File: src/rtl/regfile_pkg.sv
// Shared constants and types for the 2-read/1-write register file.
package regfile_pkg;

  localparam int unsigned DATA_W   = 32;
  localparam int unsigned ADDR_W   = 5;
  localparam int unsigned NUM_REGS = 32;
  localparam int unsigned ZERO_REG = 0;

  typedef logic [ADDR_W-1:0] reg_addr_t;
  typedef logic [DATA_W-1:0] reg_data_t;

endpackage

File: src/rtl/regfile_read_port.sv
// Combinational read port: register select, hardwired zero and optional
// write-through forwarding (enabled by defining REGFILE_BYPASS_EN).
module regfile_read_port
  import regfile_pkg::*;
#(
  parameter int unsigned DATA_W   = regfile_pkg::DATA_W,
  parameter int unsigned ADDR_W   = regfile_pkg::ADDR_W,
  parameter int unsigned NUM_REGS = regfile_pkg::NUM_REGS
) (
  input  logic                             i_resetn,
  input  logic [NUM_REGS-1:0][DATA_W-1:0]  i_regs,
  input  logic [ADDR_W-1:0]                i_rn,
  input  logic                             i_write,
  input  logic [ADDR_W-1:0]                i_wn,
  input  logic [DATA_W-1:0]                i_wd,
  output logic [DATA_W-1:0]                o_data
);

  localparam logic [ADDR_W-1:0] ZeroAddr = ADDR_W'(ZERO_REG);

`ifdef REGFILE_BYPASS_EN
  logic w_fwd;
  assign w_fwd = i_write && (i_wn != ZeroAddr) && (i_wn == i_rn);
`else
  logic w_unused;
  assign w_unused = ^{i_write, i_wn, i_wd};
`endif

  always_comb begin
    o_data = '0;
    if (!i_resetn || (i_rn == ZeroAddr)) begin
      o_data = '0;
`ifdef REGFILE_BYPASS_EN
    end else if (w_fwd) begin
      o_data = i_wd;
`endif
    end else begin
      o_data = i_regs[i_rn];
    end
  end

endmodule

File: src/rtl/regfile_2r1w.sv
// 32-entry register file, two async read ports and one sync write port.
// Optional write-through forwarding via the REGFILE_BYPASS_EN macro.
module regfile_2r1w
  import regfile_pkg::*;
#(
  parameter int unsigned DATA_W   = regfile_pkg::DATA_W,
  parameter int unsigned ADDR_W   = regfile_pkg::ADDR_W,
  parameter int unsigned NUM_REGS = regfile_pkg::NUM_REGS
) (
  input  logic              i_clock,
  input  logic              i_resetn,
  input  logic [ADDR_W-1:0] i_rn1,
  input  logic [ADDR_W-1:0] i_rn2,
  input  logic [ADDR_W-1:0] i_wn,
  input  logic              i_write,
  input  logic [DATA_W-1:0] i_wd,
  output logic [DATA_W-1:0] o_a,
  output logic [DATA_W-1:0] o_b
);

  localparam logic [ADDR_W-1:0] ZeroAddr = ADDR_W'(ZERO_REG);

  logic [NUM_REGS-1:0][DATA_W-1:0] r_regs;

  // Entry 0 is never written, so it stays at its reset value of zero.
  always_ff @(posedge i_clock or negedge i_resetn) begin
    if (!i_resetn) begin
      r_regs <= '0;
    end else if (i_write && (i_wn != ZeroAddr)) begin
      r_regs[i_wn] <= i_wd;
    end
  end

  regfile_read_port #(
    .DATA_W   (DATA_W),
    .ADDR_W   (ADDR_W),
    .NUM_REGS (NUM_REGS)
  ) u_port_a (
    .i_resetn (i_resetn),
    .i_regs   (r_regs),
    .i_rn     (i_rn1),
    .i_write  (i_write),
    .i_wn     (i_wn),
    .i_wd     (i_wd),
    .o_data   (o_a)
  );

  regfile_read_port #(
    .DATA_W   (DATA_W),
    .ADDR_W   (ADDR_W),
    .NUM_REGS (NUM_REGS)
  ) u_port_b (
    .i_resetn (i_resetn),
    .i_regs   (r_regs),
    .i_rn     (i_rn2),
    .i_write  (i_write),
    .i_wn     (i_wn),
    .i_wd     (i_wd),
    .o_data   (o_b)
  );

endmodule

File: config.mk
export PLATFORM = ihp-sg13g2
export DESIGN_NAME = regfile_2r1w
export DESIGN_NICKNAME = d
export VERILOG_FILES = /design/src/rtl/regfile_pkg.sv /design/src/rtl/regfile_read_port.sv /design/src/rtl/regfile_2r1w.sv
export SDC_FILE = /design/constraint.sdc
export NUM_CORES = 2
export LEC_CHECK = 0
export BUFFER_PORTS_ARGS = -buffer_cell sg13g2_buf_1
export CAP_MARGIN = 20
export CORE_MARGIN = 24
export CORE_UTILIZATION = 50
export CTS_BUF_LIST = sg13g2_buf_4 sg13g2_buf_8
export CTS_CLUSTER_DIAMETER = 100
export CTS_CLUSTER_SIZE = 4
export DETAILED_ROUTE_END_ITERATION = 8
export PLACE_DENSITY = 0.68
export SYNTH_ARGS = -nofsm -noshare
export SYNTH_HDL_FRONTEND = slang
export SYNTH_HIERARCHICAL = 1
export SYNTH_SLANG_ARGS = --single-unit
File: constraint.sdc
create_clock -name i_clock -period 2.92 [get_ports i_clock]
set_clock_uncertainty 0.2 [all_clocks]
set_input_delay 0.146 -clock i_clock [delete_from_list [all_inputs] [get_ports i_clock]]
set_output_delay 0.146 -clock i_clock [all_outputs]
set_load 0.005 [all_outputs]
== Word-level counts from Yosys, hierarchy flattened ==
Cells that the tools add are included.

* Input port bits: 50
* Word-level logic and storage cells: 53
* Output and inout bits: 64
* Flip-flop bits (word level): 1024

* Muxes and demuxes: 9
* Reduce and logical (&&, ||, !) cells: 8
* Magnitude comparators: 4

{| class="wikitable"
|+ Operator list
! kind !! number
|-
| $bwmux 1024 || 1
|-
| $bmux 32 s5 || 2
|-
| $demux 32 s5 || 1
|-
| $mux 32 || 5
|-
| $lt 5x6->1 const B || 3
|-
| $logic_not 5->1 || 2
|-
| $ge 5x1->1 const B || 1
|-
| $reduce_bool 5->1 || 1
|-
| $logic_and 1x1->1 || 2
|-
| $logic_or 1x1->1 || 2
|-
| $logic_not 1->1 || 1
|}

== Logic depth before layout (Yosys ltp) ==
* Word-level depth: 5
* Depth in mapped cells: 8
* Depth with buffers taken out: 4

== Modules after synthesis ==
Netlist, hierarchy kept.

{| class="wikitable"
|+ By module, submodules not included
! module !! area each (um^2) !! seq. area each (um^2) !! times used !! cells each
|-
| regfile_2r1w || 72091.6 || 48596.9 || 1 || 2297
|-
| regfile_read_port || 15163.7 || 0.0 || 2 || 636
|}

== Worst setup path after synthesis ==
Ideal clock, no wire load.

* Path type: input to output
* Start point: in i_rn1[2]
* End point: out o_a[13]
* Path slack: 1630 ps
* Arrival: 944 ps
* Data required time: 2574 ps
* Stages on the path: 7
* Buffers on the path: 3
* Cells stage by stage: buf_8 -> buf_16 -> buf_16 -> mux4_1 -> mux2_1 -> a221oi_1 -> a21oi_1

* Cells in the longest elaborated chain, start to end: 3
* Elaborated cells on any way between the ends: 5
* Those cells by class: 3 x mux; 2 x reduce/logical

{| class="wikitable"
|+ RTL lines
! element !! RTL line !! source
|-
| start, declared || regfile_2r1w.sv:12 || <nowiki>input logic [ADDR_W-1:0] i_rn1,</nowiki>
|-
| $bmux 32 s5 / $logic_not 5->1 (equally long branches) || regfile_read_port.sv:38, regfile_read_port.sv:31 ||
|-
| $mux 32 (implied by the code) / $logic_or 1x1->1 (equally long branches) || regfile_read_port.sv:38, regfile_read_port.sv:31 ||
|-
| $mux 32 * || regfile_read_port.sv:31 || <nowiki>if (!i_resetn || (i_rn == ZeroAddr)) begin</nowiki>
|-
| end, declared || regfile_2r1w.sv:17 || <nowiki>output logic [DATA_W-1:0] o_a,</nowiki>
|}

Mark *: on every way between the ends. The rest lies on a longest branch, timed or not. The select of a mux whose other input is x is not followed.

== Worst setup path after layout ==
* Start point: in i_resetn
* End point: out o_a[16]

* Cells in the longest elaborated chain, start to end: 3

{| class="wikitable"
|+ RTL lines
! element !! RTL line !! source
|-
| start, declared || regfile_2r1w.sv:11 || <nowiki>input logic i_resetn,</nowiki>
|-
| $logic_not 1->1 || regfile_read_port.sv:31 ||
|-
| $logic_or 1x1->1 || regfile_read_port.sv:31 ||
|-
| $mux 32 || regfile_read_port.sv:31 ||
|}

No other way between the ends.

==> results.sh <==
export IMPL_reg_top3="r_regs: 992 flops"
export IMPL_startpoint_type="primary input"
export IMPL_rows=119
export IMPL_ioPinCount=114
export IMPL_hold_violations=0
export IMPL_routabilityCongestion=0.4965
export IMPL_die_width_um=500.6
export IMPL_chipHeight_um=500.6
export IMPL_layout_commonest_cell="mux2_1"
export IMPL_cts_sinks=992
export IMPL_grt_max_degree=17
export IMPL_layout_common_cells="1142 x mux2_1, 992 x dfrbpq_1, 722 x buf_1, 510 x mux4_1, 353 x buf_8"
export IMPL_max_freq_ghz=0.3827
export IMPL_crit_type="in2out"
export IMPL_regArea_um2=48600
export IMPL_slew_headroom=0.5272
export IMPL_dr_pass1_iters=5
export IMPL_htreeDepth=6
export IMPL_totalPowerFinal_w=0.04129
export IMPL_clkLatencyLatePin_ps=470
export IMPL_initial_core_util=0.5036
export IMPL_ys_types=36
export IMPL_drv_fanout=1
export IMPL_cts_resized=0
export IMPL_path_max_fanout=8
export IMPL_largest_reg_flops=992
export IMPL_drt_wl_total_um=238600
export IMPL_setup_viol=0
export IMPL_nNetsFinal=4481
export IMPL_tightest_slew_ps=1186
export IMPL_num_fill_cells=10055
export IMPL_multi_input_comb_area_um2=44830
export IMPL_cts_buffers=330
export IMPL_dieArea_um2=250600
export IMPL_post_cts_setup_buffers=0
export IMPL_avgSynthCellArea_um2=28.70
export IMPL_grt_usage=0.1200
export IMPL_final_min_clock_period_ps=2613
export IMPL_core_um2=203400
export IMPL_top_register="r_regs"
export IMPL_clk_pin_slew_worst_paths_ps=20
export IMPL_drt_iter0_drc=2146
export IMPL_finalCritPeriodShare=0.8949
export IMPL_critPathSlowestCell="a21oi_1"
export IMPL_antennaDiodeCount=0
export IMPL_via_per_inst=7.866
export IMPL_end_kind="output port"
export IMPL_path_common_cell="buf_1"
export IMPL_routedWlPerCell_um=53.75
export IMPL_grt_pass1_vias=37150
export IMPL_synth_cell_area_um2=102400
export IMPL_drive_above_1_share=0.1212
export IMPL_cts_tree="done"
export IMPL_grt_pass1_wl_um=335400
export IMPL_synth_flop_cell="dfrbpq_1"
export IMPL_slew_viol_final=0
export IMPL_max_stage_delay_ps=390
export IMPL_syn_inst=3569
export IMPL_root_buffer="buf_8"
export IMPL_path_cells="buf_1 > buf_2 > inv_1 > a21oi_1 > buf_1 > o21ai_1 > nor4_1 > buf_1"
export IMPL_synthToLayoutAreaGrowth_pct=7.128
export IMPL_violations="fanout limit"
export IMPL_min_path_type="in2reg"
export IMPL_drc=0
export IMPL_gr_total_overflow=0
export IMPL_dp_hpwl_um=176500
export IMPL_critPathRequiredTime_ps=2570
export IMPL_status="finished with violations"
export IMPL_yosysWarningCount=5
export IMPL_finalSetupTns_ps=0
export IMPL_n_tap_cell=0
export IMPL_port_buffers=113
export IMPL_num_vias=34915
export IMPL_clock_path_buffers=4
export IMPL_cellLeakagePower_nw=6726
export IMPL_yosysSeqAreaShare=0.4745
export IMPL_ant_nets=0
export IMPL_peakVddDrop_mv=7.917
export IMPL_antenna_found_initial=4
export IMPL_ys_ff_latch=992
export IMPL_rsz0062_at_grt="false"
export IMPL_cap_violations=0
export IMPL_cp_arrival_ps=2270
export IMPL_power_density_nw_per_um2=376.4
cell usage after synthesis, types with 3 or more instances:
master | count | share of area
buf_8 | 143 | 0.033
nand2b_2 | 4 | 0.00057
and2_1 | 36 | 0.0032
nor2b_1 | 40 | 0.0035
a22oi_1 | 54 | 0.0057
a221oi_1 | 66 | 0.0094
dfrbpq_1 | 992 | 0.47
o21ai_1 | 26 | 0.0023
nor4_1 | 6 | 0.00064
inv_1 | 4 | 0.00021
buf_16 | 67 | 0.030
buf_1 | 135 | 0.0096
nor4_2 | 3 | 0.00064
nand3_1 | 20 | 0.0018
nand4_1 | 7 | 0.00074
or4_1 | 3 | 0.00043
nand2b_1 | 21 | 0.0019
nor3_1 | 29 | 0.0026
buf_4 | 81 | 0.011
nor2b_2 | 7 | 0.00087
nor2_1 | 42 | 0.0030
mux2_1 | 1142 | 0.20
inv_2 | 6 | 0.00043
a21o_1 | 16 | 0.0020
nand2_1 | 8 | 0.00057
mux4_1 | 510 | 0.19
nor3_2 | 3 | 0.00048
nor2_2 | 3 | 0.00032
buf_2 | 39 | 0.0035
a21oi_1 | 46 | 0.0041
routing by layer:
metal | share of wire | track usage | vias up | routed length [µm]
Metal3 | 0.47 | 0.2034 | 856 | 111500
Metal1 | - | - | 16793 | -
Metal4 | 0.038 | 0.006455 | 27 | 9167
Metal5 | 0.0015 | 0.0004712 | - | 353
Metal2 | 0.49 | 0.2765 | 17239 | 117600
final timing paths:
kind	endpoint	startpoint	slack, ps	cells past startpoint
worst max-delay path	o_a[16]	i_resetn	310	8
worst min-delay path	r_regs[220]$_DFFE_PN0P_	i_wn[0]	80	4
worst max register to register	r_regs[824]$_DFFE_PN0P_	r_regs[824]$_DFFE_PN0P_	2260	1
worst min register to register	r_regs[148]$_DFFE_PN0P_	r_regs[148]$_DFFE_PN0P_	130	1
max in group asynchronous	r_regs[145]$_DFFE_PN0P_	i_resetn	960	7
min in group asynchronous	r_regs[96]$_DFFE_PN0P_	i_resetn	270	2
what timing repair did:
action | in CTS | in global routing
hold buffers | 37 | 0
endpoints found under the hold margin | 540 | 0
setup endpoints to repair | 0 | 0
cell families (layout without fill, tap and decap cells):
| family | Yosys count | count (layout) | share of synthesized area |
|---|---|---|---|
| other | 1 | 64 | 0.00007086 |
| buffers and inverters | 475 | 1282 | 0.08774 |
| DFF | 992 | 992 | 0.4745 |
| and+or+nand+nor | 241 | 241 | 0.02222 |
| AOI/OAI and AO/OA | 208 | 208 | 0.02344 |
| muxes | 1652 | 1652 | 0.3920 |
through the flow:
stage	util	cells	instance area (µm²)	setup slack (ps)	hold slack (ps)
finish	0.5395	4439	109700	306.9	76.13
global route	0.5395	4439	109700	278.9	21.26
CTS	0.5395	4439	109700	393.5	6.498
detailed placement	0.4973	4062	101200	399.2	121.7
global placement	0.4973	4062	101200	376.1	118.0
floorplan	-	3632	102900	1630	43.01
area by class of cell:
| type | instances | area share |
|---|---|---|
| sequential | 992 | 0.4429 |
| multi-input combinational | 2101 | 0.4086 |
| clock buffer | 337 | 0.07245 |
| timing repair buffer | 932 | 0.07107 |
| tie | 64 | 0.004233 |
| inverter | 10 | 0.0005953 |
| clock inverter | 3 | 0.0001654 |
critical path, delay by kind of cell:
family | cells | cell delay (ps)
simple gates | 1 | 330
buf+inv | 5 | 1280
compound gates | 2 | 490
power by group:
| part | switching, W | internal, W |
|---|---|---|
| registers | 0.00133 | 0.0218 |
| logic | 0.00185 | 0.00327 |
| clock network | 0.00454 | 0.00845 |
Power figures use the tool's default switching activity.
